$ cat config.mk
export PLATFORM = asap7
export DESIGN_NAME = stream_mux_rr_flat
export DESIGN_NICKNAME = d
export VERILOG_FILES = /design/src/rtl/stream_mux_rr_if.sv /design/src/rtl/stream_mux_rr.sv /design/src/flat_wrapper.sv
export SDC_FILE = /design/constraint.sdc
export NUM_CORES = 1
export LEC_CHECK = 0
export BUFFER_PORTS_ARGS = -buffer_cell BUFx4_ASAP7_75t_R
export CAP_MARGIN = 20
export CORE_MARGIN = 2.5
export CORE_UTILIZATION = 50
export CORNER = WC
export CTS_BUF_LIST = BUFx4_ASAP7_75t_R BUFx8_ASAP7_75t_R
export DETAILED_ROUTE_END_ITERATION = 10
export PLACE_DENSITY = 0.87
export SETUP_SLACK_MARGIN = 2.0
export SYNTH_ARGS = -nofsm -noshare
export SYNTH_HDL_FRONTEND = slang
export SYNTH_SLANG_ARGS = --single-unit
$ cat constraint.sdc
# times in ps, capacitances in fF
create_clock -name clk -period 1405 [get_ports clk]
set_clock_uncertainty 15 [all_clocks]
set_input_delay 210.75 -clock clk [delete_from_list [all_inputs] [get_ports clk]]
set_output_delay 210.75 -clock clk [all_outputs]
set_load 2 [all_outputs]
$ cat src/rtl/stream_mux_rr_if.sv
// stream_mux_rr_if
//   Bundles the N producer streams and the single consumer stream of the
//   round-robin stream multiplexer.
//   Signals:
//     in_data   CHANNELS*WIDTH  channel i data at [i*WIDTH +: WIDTH]
//     in_valid  CHANNELS        per-channel valid
//     in_ready  CHANNELS        per-channel ready (driven by the mux)
//     mode      1               0 = fixed select by s, 1 = round-robin
//     s         SEL_W           fixed-mode channel select
//     out_data  WIDTH           registered output data
//     out_valid 1               output beat present
//     out_ready 1               consumer accepts the output beat
//     out_chan  SEL_W           source channel of out_data
//     in_last / out_last        packet boundary, only with MUX_PKT_LOCK_EN
//   Modports: slave = the mux itself, master = the surrounding producers/consumer.
//   Optional feature macro: MUX_PKT_LOCK_EN.
interface stream_mux_rr_if #(
    parameter int WIDTH    = 4,
    parameter int CHANNELS = 4
);
    localparam int SEL_W = (CHANNELS > 1) ? $clog2(CHANNELS) : 1;

    logic [CHANNELS*WIDTH-1:0] in_data;
    logic [CHANNELS-1:0]       in_valid;
    logic [CHANNELS-1:0]       in_ready;
    logic                      mode;
    logic [SEL_W-1:0]          s;
    logic [WIDTH-1:0]          out_data;
    logic                      out_valid;
    logic                      out_ready;
    logic [SEL_W-1:0]          out_chan;
`ifdef MUX_PKT_LOCK_EN
    logic [CHANNELS-1:0]       in_last;
    logic                      out_last;

    modport slave (
        input  in_data, in_valid, mode, s, out_ready, in_last,
        output in_ready, out_data, out_valid, out_chan, out_last
    );
    modport master (
        output in_data, in_valid, mode, s, out_ready, in_last,
        input  in_ready, out_data, out_valid, out_chan, out_last
    );
`else
    modport slave (
        input  in_data, in_valid, mode, s, out_ready,
        output in_ready, out_data, out_valid, out_chan
    );
    modport master (
        output in_data, in_valid, mode, s, out_ready,
        input  in_ready, out_data, out_valid, out_chan
    );
`endif
endinterface

$ cat src/rtl/stream_mux_rr.sv
// stream_mux_rr
//   N:1 stream multiplexer with valid/ready handshake and a single registered
//   output stage. Arbitration is either fixed (channel s) or round-robin
//   starting after the last granted channel.
//   Ports:
//     clk   rising-edge clock
//     rst   synchronous reset, active-high
//     bus   stream_mux_rr_if.slave (all data/handshake signals)
//   Optional feature macro: MUX_PKT_LOCK_EN
//     When defined, a transfer with in_last=0 locks arbitration onto that
//     channel until a transfer with in_last=1 ends the packet; out_last is
//     registered alongside out_data.
module stream_mux_rr #(
    parameter int WIDTH    = 4,
    parameter int CHANNELS = 4
) (
    input  logic           clk,
    input  logic           rst,
    stream_mux_rr_if.slave bus
);
    localparam int SEL_W = (CHANNELS > 1) ? $clog2(CHANNELS) : 1;
    localparam logic [SEL_W-1:0] LAST_CH = SEL_W'(CHANNELS - 1);

    logic [WIDTH-1:0] out_data_q, out_data_d;
    logic             out_valid_q, out_valid_d;
    logic [SEL_W-1:0] out_chan_q, out_chan_d;
    logic [SEL_W-1:0] rr_ptr_q, rr_ptr_d;
`ifdef MUX_PKT_LOCK_EN
    logic             lock_q, lock_d;
    logic [SEL_W-1:0] lock_ch_q, lock_ch_d;
    logic             out_last_q, out_last_d;
    logic             sel_last;
`endif

    logic             accept;
    logic             gnt_ok;
    logic [SEL_W-1:0] grant;
    logic [SEL_W-1:0] cand;
    logic             sel_valid;
    logic [WIDTH-1:0] sel_data;
    logic             xfer;

    assign accept = !out_valid_q || bus.out_ready;

    // Round-robin walks forward from the channel after rr_ptr, wrapping at
    // CHANNELS-1 so non-power-of-2 channel counts never visit unused indices.
    always_comb begin
        grant  = '0;
        gnt_ok = 1'b0;
        cand   = rr_ptr_q;
`ifdef MUX_PKT_LOCK_EN
        if (lock_q) begin
            grant  = lock_ch_q;
            gnt_ok = 1'b1;
        end else
`endif
        if (!bus.mode) begin
            grant  = bus.s;
            gnt_ok = (32'(bus.s) < CHANNELS);
        end else begin
            for (int k = 0; k < CHANNELS; k++) begin
                cand = (cand == LAST_CH) ? '0 : cand + SEL_W'(1);
                if (!gnt_ok && bus.in_valid[cand]) begin
                    gnt_ok = 1'b1;
                    grant  = cand;
                end
            end
        end
    end

    always_comb begin
        sel_valid = 1'b0;
        sel_data  = '0;
`ifdef MUX_PKT_LOCK_EN
        sel_last  = 1'b1;
`endif
        for (int i = 0; i < CHANNELS; i++) begin
            if (grant == SEL_W'(i)) begin
                sel_valid = bus.in_valid[i];
                sel_data  = bus.in_data[i*WIDTH +: WIDTH];
`ifdef MUX_PKT_LOCK_EN
                sel_last  = bus.in_last[i];
`endif
            end
        end
    end

    // in_ready is held low during reset so no producer sees a phantom handshake.
    always_comb begin
        bus.in_ready = '0;
        for (int i = 0; i < CHANNELS; i++) begin
            bus.in_ready[i] = !rst && accept && gnt_ok && (grant == SEL_W'(i));
        end
    end

    assign xfer = !rst && accept && gnt_ok && sel_valid;

    always_comb begin
        out_valid_d = accept ? xfer : out_valid_q;
        out_data_d  = xfer ? sel_data : out_data_q;
        out_chan_d  = xfer ? grant : out_chan_q;
        rr_ptr_d    = xfer ? grant : rr_ptr_q;
`ifdef MUX_PKT_LOCK_EN
        // Under lock the grant is always lock_ch, so any transfer carrying
        // in_last=1 is the one that ends the packet.
        lock_d      = xfer ? !sel_last : lock_q;
        lock_ch_d   = xfer ? grant : lock_ch_q;
        out_last_d  = xfer ? sel_last : out_last_q;
`endif
    end

    always_ff @(posedge clk) begin
        if (rst) begin
            out_data_q  <= '0;
            out_valid_q <= 1'b0;
            out_chan_q  <= '0;
            rr_ptr_q    <= LAST_CH;
`ifdef MUX_PKT_LOCK_EN
            lock_q      <= 1'b0;
            lock_ch_q   <= '0;
            out_last_q  <= 1'b0;
`endif
        end else begin
            out_data_q  <= out_data_d;
            out_valid_q <= out_valid_d;
            out_chan_q  <= out_chan_d;
            rr_ptr_q    <= rr_ptr_d;
`ifdef MUX_PKT_LOCK_EN
            lock_q      <= lock_d;
            lock_ch_q   <= lock_ch_d;
            out_last_q  <= out_last_d;
`endif
        end
    end

    assign bus.out_data  = out_data_q;
    assign bus.out_valid = out_valid_q;
    assign bus.out_chan  = out_chan_q;
`ifdef MUX_PKT_LOCK_EN
    assign bus.out_last  = out_last_q;
`endif

endmodule

$ cat src/flat_wrapper.sv
// flat-port wrapper written by rule: the top's interface ports become plain ports
module stream_mux_rr_flat 
#(
    parameter int WIDTH    = 4,
    parameter int CHANNELS = 4
)
  (clk, rst, bus_in_data, bus_in_valid, bus_mode, bus_s, bus_out_ready, bus_in_ready, bus_out_data, bus_out_valid, bus_out_chan);
  stream_mux_rr_if #(.WIDTH(WIDTH), .CHANNELS(CHANNELS)) bus_i ();
  input  logic clk;
  input  logic rst;
  input wire logic [$bits(bus_i.in_data)-1:0] bus_in_data;
  input wire logic [$bits(bus_i.in_valid)-1:0] bus_in_valid;
  input wire logic [$bits(bus_i.mode)-1:0] bus_mode;
  input wire logic [$bits(bus_i.s)-1:0] bus_s;
  input wire logic [$bits(bus_i.out_ready)-1:0] bus_out_ready;
  output wire logic [$bits(bus_i.in_ready)-1:0] bus_in_ready;
  output wire logic [$bits(bus_i.out_data)-1:0] bus_out_data;
  output wire logic [$bits(bus_i.out_valid)-1:0] bus_out_valid;
  output wire logic [$bits(bus_i.out_chan)-1:0] bus_out_chan;
  assign bus_i.in_data = bus_in_data;
  assign bus_i.in_valid = bus_in_valid;
  assign bus_i.mode = bus_mode;
  assign bus_i.s = bus_s;
  assign bus_i.out_ready = bus_out_ready;
  assign bus_in_ready = bus_i.in_ready;
  assign bus_out_data = bus_i.out_data;
  assign bus_out_valid = bus_i.out_valid;
  assign bus_out_chan = bus_i.out_chan;
  stream_mux_rr #(.WIDTH(WIDTH), .CHANNELS(CHANNELS)) u_core (.clk(clk), .rst(rst), .bus(bus_i));
endmodule
# ---- Word level (Yosys, flattened, before mapping)
# Cells that the tools add are included.
dict set report totals {
  ff_bits 9
  wordCells 69
  inputBits 26
}
dict set report op_classes {
  order_cmp 4
  eq_ne 7
  n_reduce_logical 17
  mux 33
  n_addsub 4
}
# operator n
set ops {}
lappend ops {{2-bit two-way mux} 9}
lappend ops {{1-bit two-way mux} 16}
lappend ops {{4-bit two-way mux} 4}
lappend ops {{2-bit == test, second input constant} 6}
lappend ops {{2-bit by 3-bit < comparator with 1-bit output, second input constant} 4}
lappend ops {{1-bit logical AND} 10}
lappend ops {{2-bit by 1-bit adder with 2-bit output, second input constant} 4}
lappend ops {{1-bit binary-select mux with 2-bit select} 4}
lappend ops {{1-bit logical NOT} 5}
lappend ops {{2-bit by 1-bit == test with 1-bit output, second input constant} 1}
lappend ops {{2-bit logical NOT} 1}
lappend ops {{1-bit logical OR} 1}

# ---- Depth between registers and ports, before layout
# Gate-level depths: netlist of run 1.
dict set report logic_depth {
  word_depth 24
  depth_mapped 11
  depth_no_buf 7
}

# ---- Worst setup path before layout of run 1
# OpenSTA, ideal clock, no wires.
dict set report synth_path {
  kind {input to output}
  from {in bus_in_valid[1]}
  to {out bus_in_ready[0]}
  setup_slack_ps 669.0
  cell_stages 7
  required_ps 1179.2
  t_arrival_ps 510.2
  path_cell_list {BUFx3 OR3x1 OA211x2 OR3x2 AOI21x1 BUFx6f AND2x2}
}
dict set report synth_via {
  elab_chain_len 18
  elab_cells_between_ends 30
  cone_classes {mux (21); reduce/logical (9)}
}
# element line_no
set synth_lines {}
lappend synth_lines {{from (decl)} flat_wrapper.sv:12} ;# input wire logic [$bits(bus_i.in_valid)-1:0] bus_in_valid;
lappend synth_lines {{1-bit binary-select mux with 2-bit select} stream_mux_rr.sv:63} ;# if (!gnt_ok && bus.in_valid[cand]) begin
lappend synth_lines {{1-bit two-way mux (implied by the code)} stream_mux_rr.sv:63}
lappend synth_lines {{1-bit two-way mux} stream_mux_rr.sv:63}
lappend synth_lines {{1-bit two-way mux} stream_mux_rr.sv:57} ;# if (!bus.mode) begin
lappend synth_lines {{1-bit logical NOT} stream_mux_rr.sv:63}
lappend synth_lines {{1-bit logical AND} stream_mux_rr.sv:63}
lappend synth_lines {{1-bit two-way mux} stream_mux_rr.sv:63}
lappend synth_lines {{1-bit two-way mux} stream_mux_rr.sv:57}
lappend synth_lines {{[2 not listed]} -}
lappend synth_lines {{1-bit two-way mux} stream_mux_rr.sv:63}
lappend synth_lines {{1-bit two-way mux} stream_mux_rr.sv:57}
lappend synth_lines {{1-bit logical NOT} stream_mux_rr.sv:63}
lappend synth_lines {{1-bit logical AND} stream_mux_rr.sv:63}
lappend synth_lines {{2-bit two-way mux or 1-bit two-way mux (tied branches)} stream_mux_rr.sv:63}
lappend synth_lines {{2-bit two-way mux or 1-bit two-way mux (tied branches)} stream_mux_rr.sv:57}
lappend synth_lines {{2-bit logical NOT or 1-bit logical AND (tied branches)} stream_mux_rr.sv:92} ;# bus.in_ready[i] = !rst && accept && gnt_ok && (grant == SEL_W'(i));
lappend synth_lines {{1-bit logical AND (*)} stream_mux_rr.sv:92}
lappend synth_lines {{to (decl)} flat_wrapper.sv:16} ;# output wire logic [$bits(bus_i.in_ready)-1:0] bus_in_ready;
# Every way passes the cells marked *; elsewhere a longest branch is shown, timed or not. The select of a mux whose other input is x is not followed.

# ---- Worst setup path in the final report of run 1
dict set report layout_path {
  from {in bus_in_valid[2]}
  to {out bus_in_ready[0]}
}
# Same word-level chain as after synthesis.

==> impl_metrics.json, run 1 <==
{
  "status": "complete, no violations",
  "start_util_pct": 53.46,
  "crit_required_ps": 1179,
  "min_period_ps": 832.9,
  "pre_cts_slack_ps": 576.7,
  "dpl_cell_area_um2": 19.14,
  "clock_path_buffers": 2,
  "cts.repair.resized": 0,
  "drt_wl_total_um": 386,
  "tightest_slew_ps": 172.9,
  "synth_compound_area_share_pct": 45.14,
  "hp-class": "reg2reg",
  "fin_tns_setup_ps": 0,
  "postCtsHoldBufs": 0,
  "start_kind": "primary input",
  "layout_setup_ws_ps": 572.1,
  "drive_gt1_share_pct": 54.37,
  "syn_inst": 134,
  "yosysSeqAreaShare_pct": 16.19,
  "fin_crit_sh_pct": 59.28,
  "drc": 0,
  "p_leak_nw": 233.6,
  "multi_input_area_um2": 10.96,
  "synth_area_um2": 16.21,
  "critPathCaptureType": "primary output",
  "yosys_warnings": 1,
  "path_class": "in2out",
  "final_common_cell": "BUFx4",
  "port_buffers": 36,
  "cts.clk_slew.worst_paths_ps": 21,
  "slew_headroom_pct": 45.96,
  "grt_pass1_wl_um": 597,
  "die_w_um": 10.69,
  "crit_arrival_ps": 607,
  "wl_per_cell_um": 1.930,
  "row_count": 20,
  "mostFrequentLayoutCells": "BUFx4 (40), AND2x2 (15), INVx1 (13)",
  "synth_seq_cells": 9,
  "first_pass_iters": 2,
  "clk_latency_ps": 66,
  "avgSynthCellArea_um2": 0.1210,
  "worst-path-max-fanout": 11,
  "rsz0062_at_grt": "false",
  "drtIter0Drc": 73,
  "fp.dieH_um": 10.69,
  "synth_xor_xnor_area_share_pct": 0,
  "cts_setup_buffers": 0,
  "cts_tree": "built",
  "viasPerCell": 6.930,
  "hold_ws_ps": 71.19,
  "nets": 187,
  "peakVddDrop_v": 0.001038,
  "p_per_area_nw_per_um2": 1686,
  "core_um2": 30.33,
  "fill_cells": 176,
  "cts_buffers": 3,
  "syn_to_final_growth_pct": 20.59,
  "syn_nets": 160,
  "synth-adder-area-share_pct": 0,
  "cts_num_sinks": 9,
  "final_antenna_net_count": 0,
  "gp_congestion": 0.4908,
  "diodes": 0,
  "grt_start_max_net_pins": 14,
  "boundaryPins": 37,
  "ys_types": 34,
  "final_cell_area_um2": 19.55,
  "setup_violations": 0,
  "maxCapViolations": 0,
  "rr_startpoint": "u_core.rr_ptr_q[1]",
  "dp_hpwl_um": 326.8,
  "yosys.area_share.simple_pct": 22.48,
  "cts_htree_levels": 1,
  "grt.overflow.total": 0,
  "min_from": "u_core.bus.out_chan[0]",
  "num_vias": 1386,
  "die_area_um2": 114.4,
  "hold_viol": 0,
  "grt_pass1_vias": 1323,
  "grt_use_total_pct": 3.981,
  "synth_comb_area_leader": "compound AO/OA/AOI/OAI gates",
  "drv_slew": 0,
  "cts_root_buffer": "BUFx4",
  "fmax_mhz": 1201,
  "regArea_um2": 2.624,
  "critPathLaunch": "bus_in_valid[2]"
}
## power breakdown
part / total [mW] / switching, mW / leakage, nW / internal [mW]
logic: 0.0178 / 0.00799 / 201 / 0.00964
clock network: 0.00594 / 0.00197 / 6.60 / 0.00396
registers: 0.00918 / 0.00126 / 25.9 / 0.00790
total: 0.0330 / 0.0112 / 234 / 0.0215
## critical path, cell delays in order
cell and delay (ps):
BUFx4 39, INVx4 21, OR3x1 50, OA211x2 55, OR3x2 72, AOI21x1 68, AND2x2 51, BUFx4 36
## through the flow
step	util, %	total power [mW]	instances
finish	64.47	0.03296	200
global route	64.47	0.03415	200
CTS	64.47	0.03309	200
detailed placement	63.13	0.02722	196
global placement	63.13	0.02697	196
floorplan	-	0.02543	134
## cell usage after synthesis, drive strengths merged
cell,count,area [µm²]
AO211,1,0.2333
OR5,1,0.1166
AOI221,3,0.6124
AOI211,1,0.1750
INV,15,0.7144
BUF,14,1.910
AOI22,1,0.1458
OA211,11,1.283
AND2,16,1.458
OAI22,1,0.1458
AO22,2,0.2770
AO32,4,0.4666
OAI21,1,0.1166
OR2,3,0.2624
OR4,2,0.2041
DFFHQN,9,2.624
OA221,1,0.2333
AND3,2,0.1750
AOI21,5,0.5832
NOR2,7,0.6124
OR3,6,0.5395
AO21,3,0.2770
NAND2,2,0.1750
OA21,10,1.021
AO221,12,1.750
AND4,1,0.1021
## logic make-up (layout without fill, tap and decap cells)
| group | count (synthesis) | in the layout |
|---|---|---|
| AOI/OAI and AO/OA | 56 | 56 |
| and+or+nand+nor | 40 | 40 |
| buffers and inverters | 29 | 55 |
| DFF | 9 | 9 |
## per-layer routing
layer | up-vias | wire (µm) | track usage [%]
M7 | - | 0 | 0
M6 | 0 | 0 | 0
M5 | 0 | 35 | 2.743
M4 | 24 | 41 | 1.892
M3 | 90 | 183 | 7.440
M2 | 718 | 126 | 7.505
M1 | 554 | - | -
## final cells by class
cell class,count,share of cell area (%)
Clock buffer,4,2.088
Inverter,15,3.654
Multi-Input combinational cell,96,56.08
Sequential cell,9,13.42
Tap cell,40,5.966
Timing Repair Buffer,36,18.79
## registers in the layout, indices dropped and copies added, names as in the netlist
| register | count |
|---|---|
| u_core.bus.out_data | 4 |
| u_core.bus.out_chan | 2 |
| u_core.rr_ptr_q | 2 |
| u_core.bus.out_valid | 1 |
## path summary, 6_finish.rpt
check        depth (start not counted)                      to  slack [ps]
max                                  8         bus_in_ready[0]         572
min                                  1  u_core.bus.out_chan[0]          71
max reg2reg                          7  u_core.bus.out_chan[1]         807
min reg2reg                          1  u_core.bus.out_chan[0]          71
Note: power is estimated with default switching activity, not from simulation.
==> run 2: changes to the inputs <==
Settings changed: CORE_UTILIZATION 50 to 49, PLACE_DENSITY 0.87 to 0.89.
Clock period 1405 ps to 670 ps, I/O delays scaled along.
==> run 2 against run 1 <==
Against the previous run:
- setup slack got worse by 550 ps
- count of clock-buffer cells in the layout did not move
- largest cell class unchanged
- worst hold slack worse by 21 ps
==> impl_metrics.json, run 2 (same netlist as run 1, synthesis figures left out) <==
{
  "status": "complete, no violations",
  "drive_gt1_share_pct": 55.49,
  "cts_htree_levels": 1,
  "cts.clk_slew.worst_paths_ps": 21,
  "diodes": 0,
  "clock_path_buffers": 2,
  "cts_tree": "built",
  "p_clk_share_pct": 17.8,
  "port_buffers": 36,
  "min_from": "rst",
  "largest_reg_flops": 4,
  "grt.overflow.total": 0,
  "fill_cells": 180,
  "postCtsHoldBufs": 0,
  "cts_setup_buffers": 0,
  "fp.dieH_um": 10.75,
  "p_leak_nw": 239.5,
  "crit_required_ps": 555,
  "die_area_um2": 115.6,
  "fin_tns_setup_ps": 0,
  "setup_violations": 0,
  "rr_worst_depth": 8,
  "slew_headroom_pct": 60.46,
  "min_period_ps": 643.1,
  "dp_hpwl_um": 348.6,
  "clk_latency_ps": 66,
  "critPathSlowestCell": "DFFHQNx1",
  "mostFrequentLayoutCells": "BUFx4 (40), AND2x2 (15), INVx1 (13)",
  "r2r_setup_slack_ps": 97,
  "maxCapViolations": 0,
  "drv_slew": 0,
  "cts_num_sinks": 9,
  "crit_path_frequent_cell": "OA211x2",
  "fmax_mhz": 1555,
  "critPathTopFamily": "compound AO/OA/AOI/OAI gates",
  "final_common_cell": "BUFx4",
  "drtIter0Drc": 52,
  "timing.rr.end": "u_core.bus.out_data[1]",
  "min_to": "u_core.bus.out_chan[0]",
  "viasPerCell": 7.034,
  "cts_root_buffer": "BUFx4",
  "path_cells": "BUFx2, OA211x2, OA211x2, AOI211x1, NOR2x1, AND2x2, BUFx4",
  "hold_viol": 0,
  "tightest_slew_ps": 126.5,
  "holdPathStages": 2,
  "power.internal_uw": 45.78,
  "p_sw_uw": 23.79,
  "critPathCaptureType": "primary output",
  "numPlacedInstances": 200,
  "start_kind": "register",
  "core_um2": 30.62,
  "gp_congestion": 0.4921,
  "syn_to_final_growth_pct": 22.39,
  "crit_buf_inv": 2,
  "finalNonFillerCells": 204,
  "hp-class": "in2reg",
  "worst-path-max-fanout": 8,
  "grt_start_max_net_pins": 12,
  "cts_buffers": 3,
  "fin_crit_sh_pct": 95.99,
  "regArea_um2": 2.624,
  "start_util_pct": 52.95,
  "grt_pass1_vias": 1337,
  "multi_input_area_um2": 10.96,
  "grt_use_total_pct": 4.212,
  "first_pass_iters": 4,
  "grt_pass1_wl_um": 630,
  "nets": 191,
  "rsz0062_at_grt": "false",
  "final_antenna_net_count": 0,
  "path_class": "reg2out",
  "boundaryPins": 37,
  "die_w_um": 10.75,
  "cpPeakStageDelay_ps": 118,
  "crit_arrival_ps": 528,
  "p_seq_share_pct": 26.7,
  "row_count": 20,
  "p_per_area_nw_per_um2": 3518,
  "drc": 0,
  "cts.repair.resized": 0,
  "rr_startpoint": "u_core.rr_ptr_q[1]",
  "swShare_pct": 34.08,
  "drt_wl_total_um": 402,
  "peakVddDrop_v": 0.002109,
  "comb_power_share_pct": 55.5,
  "wl_per_cell_um": 1.971,
  "num_vias": 1435
}
[run 2: cell types whose count changed in the layout (fill, tap and decap cells not counted)]
| cell | change |
|---|---|
| BUFx2 | +4 |
[run 2: cell type report]
cell class / count / share of cell area, %
Clock buffer: 4 / 2.057
Tap cell: 40 / 5.878
Inverter: 15 / 3.600
Timing Repair Buffer: 40 / 19.99
Multi-Input combinational cell: 96 / 55.25
Sequential cell: 9 / 13.23
[run 2: worst max-delay path by stage]
stage | startpoint | slack (ps) | cells past startpoint | to
2_1_floorplan | bus_in_valid[1] | 148 | 10 | u_core.bus.out_data[0]
3_3_place_gp | u_core.rr_ptr_q[1] | 113 | 8 | u_core.bus.out_data[3]
3_5_place_dp | u_core.rr_ptr_q[1] | 99 | 8 | u_core.bus.out_data[0]
4_1_cts | u_core.rr_ptr_q[1] | 29 | 7 | bus_in_ready[3]
5_1_grt | u_core.rr_ptr_q[1] | 14 | 7 | bus_in_ready[3]
6_report | u_core.rr_ptr_q[1] | 27 | 7 | bus_in_ready[3]
[run 2: stage by stage]
| stage | area, µm² | util [%] | total power, mW | hold WS, ps | setup WS, ps |
|---|---|---|---|---|---|
| 2_1_floorplan | 16.21 | - | 0.05311 | 65.31 | 148.4 |
| 3_3_place_gp | 19.44 | 63.48 | 0.05726 | 70.36 | 112.8 |
| 3_5_place_dp | 19.44 | 63.48 | 0.05794 | 70.41 | 99.28 |
| 4_1_cts | 19.84 | 64.81 | 0.07017 | 49.95 | 29.45 |
| 5_1_grt | 19.84 | 64.81 | 0.07236 | 50.79 | 13.62 |
| 6_report | 19.84 | 64.81 | 0.06981 | 50.09 | 26.86 |
[run 2: power groups by stage]
stage	Combinational, mW	Sequential, mW	Clock (mW)
after floorplan	0.0349	0.0182	0
final	0.0387	0.0187	0.0124
after global placement	0.0383	0.0190	0
after global routing	0.0406	0.0188	0.0130
after detailed placement	0.0389	0.0190	0
after CTS	0.0390	0.0186	0.0125
[run 2: layer usage]
metal | global-route usage (%) | up-vias | routed length, µm
M7 | 0 | - | 0
M6 | 0 | 0 | 0
M5 | 1.793 | 0 | 22
M4 | 2.057 | 24 | 50
M3 | 8.797 | 108 | 194
M2 | 7.805 | 741 | 134
M1 | - | 562 | -
==> run 3: changes to the inputs <==
Settings changed: ABC_AREA set to 1, CORE_UTILIZATION 49 to 50.
==> run 3 against run 2 <==
Against the previous run:
- synthesized cell count increased by 16%
- setup slack got worse by 19 ps
- critical path type unchanged
- via count grew 1.6%
- clock power barely moved
- wire length rose by 9.0%
- power grew 96%
- combinational power grew to 2.7 times the previous value
- sequential power is 4% higher
- area after synthesis increased by 6.1%
==> impl_metrics.json, run 3 <==
{
  "yosys_warnings": 1,
  "row_count": 20,
  "fin_crit_sh_pct": 98.81,
  "cpPeakStageDelay_ps": 90,
  "status": "complete, no violations",
  "min_period_ps": 662.0,
  "endpoint": "bus_in_ready[0]",
  "drc": 0,
  "cts_tree": "built",
  "power.internal_uw": 71.45,
  "crit_required_ps": 555,
  "numPlacedInstances": 232,
  "grt_start_max_net_pins": 11,
  "syn_to_final_growth_pct": 42.38,
  "fp.dieH_um": 10.87,
  "p_per_area_nw_per_um2": 5599,
  "synth_area_um2": 17.20,
  "wl_m3_um": 215,
  "async_flop_share_pct": 0,
  "hold_viol": 0,
  "port_buffers": 36,
  "drive_gt1_share_pct": 44.55,
  "final_antenna_net_count": 0,
  "p_seq_share_pct": 14.1,
  "synth_ff_type": "DFFHQNx1",
  "synth_xor_xnor_area_share_pct": 1.949,
  "synth_top_area_cell": "OAI21x1",
  "die_w_um": 10.87,
  "rr_worst_depth": 18,
  "p_sw_uw": 65.38,
  "synth_commonest_cells": "INVx1 (30), OAI21x1 (26), NAND2x1 (16), NOR2x1 (14), AOI21x1 (13)",
  "avgSynthCellArea_um2": 0.1110,
  "crit_cells": 12,
  "core_um2": 31.20,
  "crit_arrival_ps": 547,
  "wl_per_cell_um": 1.685,
  "drtIter0Drc": 2,
  "critPathCaptureType": "primary output",
  "viasPerCell": 5.608,
  "die_area_um2": 118.0,
  "final_cell_area_um2": 24.49,
  "yosysSeqAreaShare_pct": 15.25,
  "synth_area_leaders": "OAI21x1 (18%), DFFHQNx1 (15%), AOI21x1 (8.8%), NAND2x1 (8.1%), INVx1 (7.6%)",
  "dp_hpwl_um": 371.4,
  "grt_pass1_wl_um": 664,
  "comb_power_share_pct": 76.7,
  "first_pass_iters": 2,
  "grt.overflow.total": 0,
  "cts.clk_slew.worst_paths_ps": 21,
  "r2r_setup_slack_ps": 33,
  "diodes": 0,
  "drv_slew": 0,
  "nets": 247,
  "critPathTopFamily": "buffers and inverters",
  "syn_nets": 181,
  "p_clk_share_pct": 9.1,
  "synth-adder-area-share_pct": 0,
  "grt_pass1_vias": 1443,
  "fin_tns_setup_ps": 0,
  "yosys.area_share.simple_pct": 42.29,
  "maxCapViolations": 0,
  "start_kind": "register",
  "ys_types": 24,
  "fmax_mhz": 1511,
  "p_leak_nw": 304.8,
  "finalNonFillerCells": 260,
  "worst-path-max-fanout": 7,
  "path_class": "reg2out",
  "timing.rr.end": "u_core.bus.out_data[0]",
  "swShare_pct": 47.68,
  "dpl_cell_area_um2": 22.07,
  "path_cells": "BUFx6f, XOR2x1, OAI21x1, BUFx2, AND2x2, OAI21x1, NOR2x1, AOI21x1, BUFx6f, INVx3, AND3x1, BUFx4",
  "final_util_pct": 78.50,
  "power_uw": 137.1,
  "start_util_pct": 55.14,
  "yosysMostFrequentCell": "INVx1",
  "cts_num_sinks": 9,
  "gp_congestion": 0.4741,
  "num_vias": 1458,
  "cts_root_buffer": "BUFx4",
  "largest_reg_flops": 4,
  "grt_use_total_pct": 4.254,
  "final_common_cell": "BUFx4",
  "critPathSlowestCell": "DFFHQNx1",
  "drt_wl_total_um": 438,
  "rr_startpoint": "u_core.rr_ptr_q[0]",
  "setup_violations": 0,
  "tightest_slew_ps": 76.86,
  "wl_m2_um": 136,
  "mostFrequentLayoutCells": "BUFx4 (39), INVx1 (28), OAI21x1 (26)",
  "dr_wl_m4_um": 68,
  "peakVddDrop_v": 0.003845,
  "clock_path_buffers": 2,
  "synth_compound_area_share_pct": 28.64,
  "synth_seq_cells": 9,
  "clk_latency_ps": 67,
  "hp-class": "in2reg",
  "yosysTopAreaCellShare_pct": 17.63,
  "cts_htree_levels": 1,
  "crit_buf_inv": 5,
  "synth_comb_area_leader": "simple AND/OR/NAND/NOR gates",
  "critPathLaunch": "u_core.rr_ptr_q[0]",
  "boundaryPins": 37,
  "slew_headroom_pct": 75.98,
  "cts_buffers": 3,
  "syn_inst": 155
}
[run 3: changes by cell type in the layout (fill, tap and decap cells not counted), sizes merged, moves of 11 or more]
cell   previous run  this run
OAI21             1        26
OA211            11         0
NOR2              7        19
INV              15        32
NAND2             2        22
BUF              44        70
AO221            12         0
[run 3: cell type report]
class / instances / area, µm²
inverters: 32 / 1.531
flip-flops and latches: 9 / 2.624
well taps: 40 / 1.166
multi-input cells: 109 / 12.54
clock buffers: 4 / 0.4082
fillers: 158 / 6.707
repair buffers: 66 / 6.226
[run 3: how the worst min path moves through the flow]
| stage | depth (start not counted) | start | end |
|---|---|---|---|
| 2_1_floorplan | 3 | u_core.bus.out_data[1] | u_core.bus.out_data[1] |
| 3_3_place_gp | 3 | u_core.bus.out_data[2] | u_core.bus.out_data[2] |
| 3_5_place_dp | 3 | u_core.bus.out_data[1] | u_core.bus.out_data[1] |
| 4_1_cts | 2 | rst | u_core.bus.out_data[2] |
| 5_1_grt | 2 | rst | u_core.bus.out_data[2] |
| 6_report | 2 | rst | u_core.bus.out_data[2] |
[run 3: kinds of logic after synthesis]
group | after synthesis
AO/OA/AOI/OAI | 43
XOR/XNOR | 2
buffers and inverters | 37
flip-flops | 9
AND/OR/NAND/NOR | 64
[run 3: power groups by stage]
stage | Clock [mW] | Sequential, mW | Combinational [mW]
2_1_floorplan | 0 | 0.0196 | 0.0743
3_3_place_gp | 0 | 0.0199 | 0.0887
3_5_place_dp | 0 | 0.0200 | 0.0902
4_1_cts | 0.0126 | 0.0193 | 0.0959
5_1_grt | 0.0131 | 0.0195 | 0.110
6_report | 0.0125 | 0.0194 | 0.105
[run 3: layer usage]
metal	track usage, %	vias to the layer above	share of wire (%)
M7	0	-	0
M6	0	0	0
M5	1.859	0	4.1
M4	3.819	18	16
M3	8.296	62	49
M2	6.991	766	31
M1	-	612	-
[run 3: through the flow]
step                      setup slack (ps)  hold slack (ps)
after floorplan                      19.53            89.13
after detailed placement            -13.17            78.72
final                                7.992            52.76
after global routing                -4.749            53.62
after global placement               5.956            77.31
after CTS                            2.946            52.70
[run 3: what timing repair did]
action	in CTS	in global routing
hold buffers	0	0
gates cloned	0	1
pin swaps	3	11
setup buffers	9	14
gates resized for setup	2	6
setup endpoints to repair	8	10
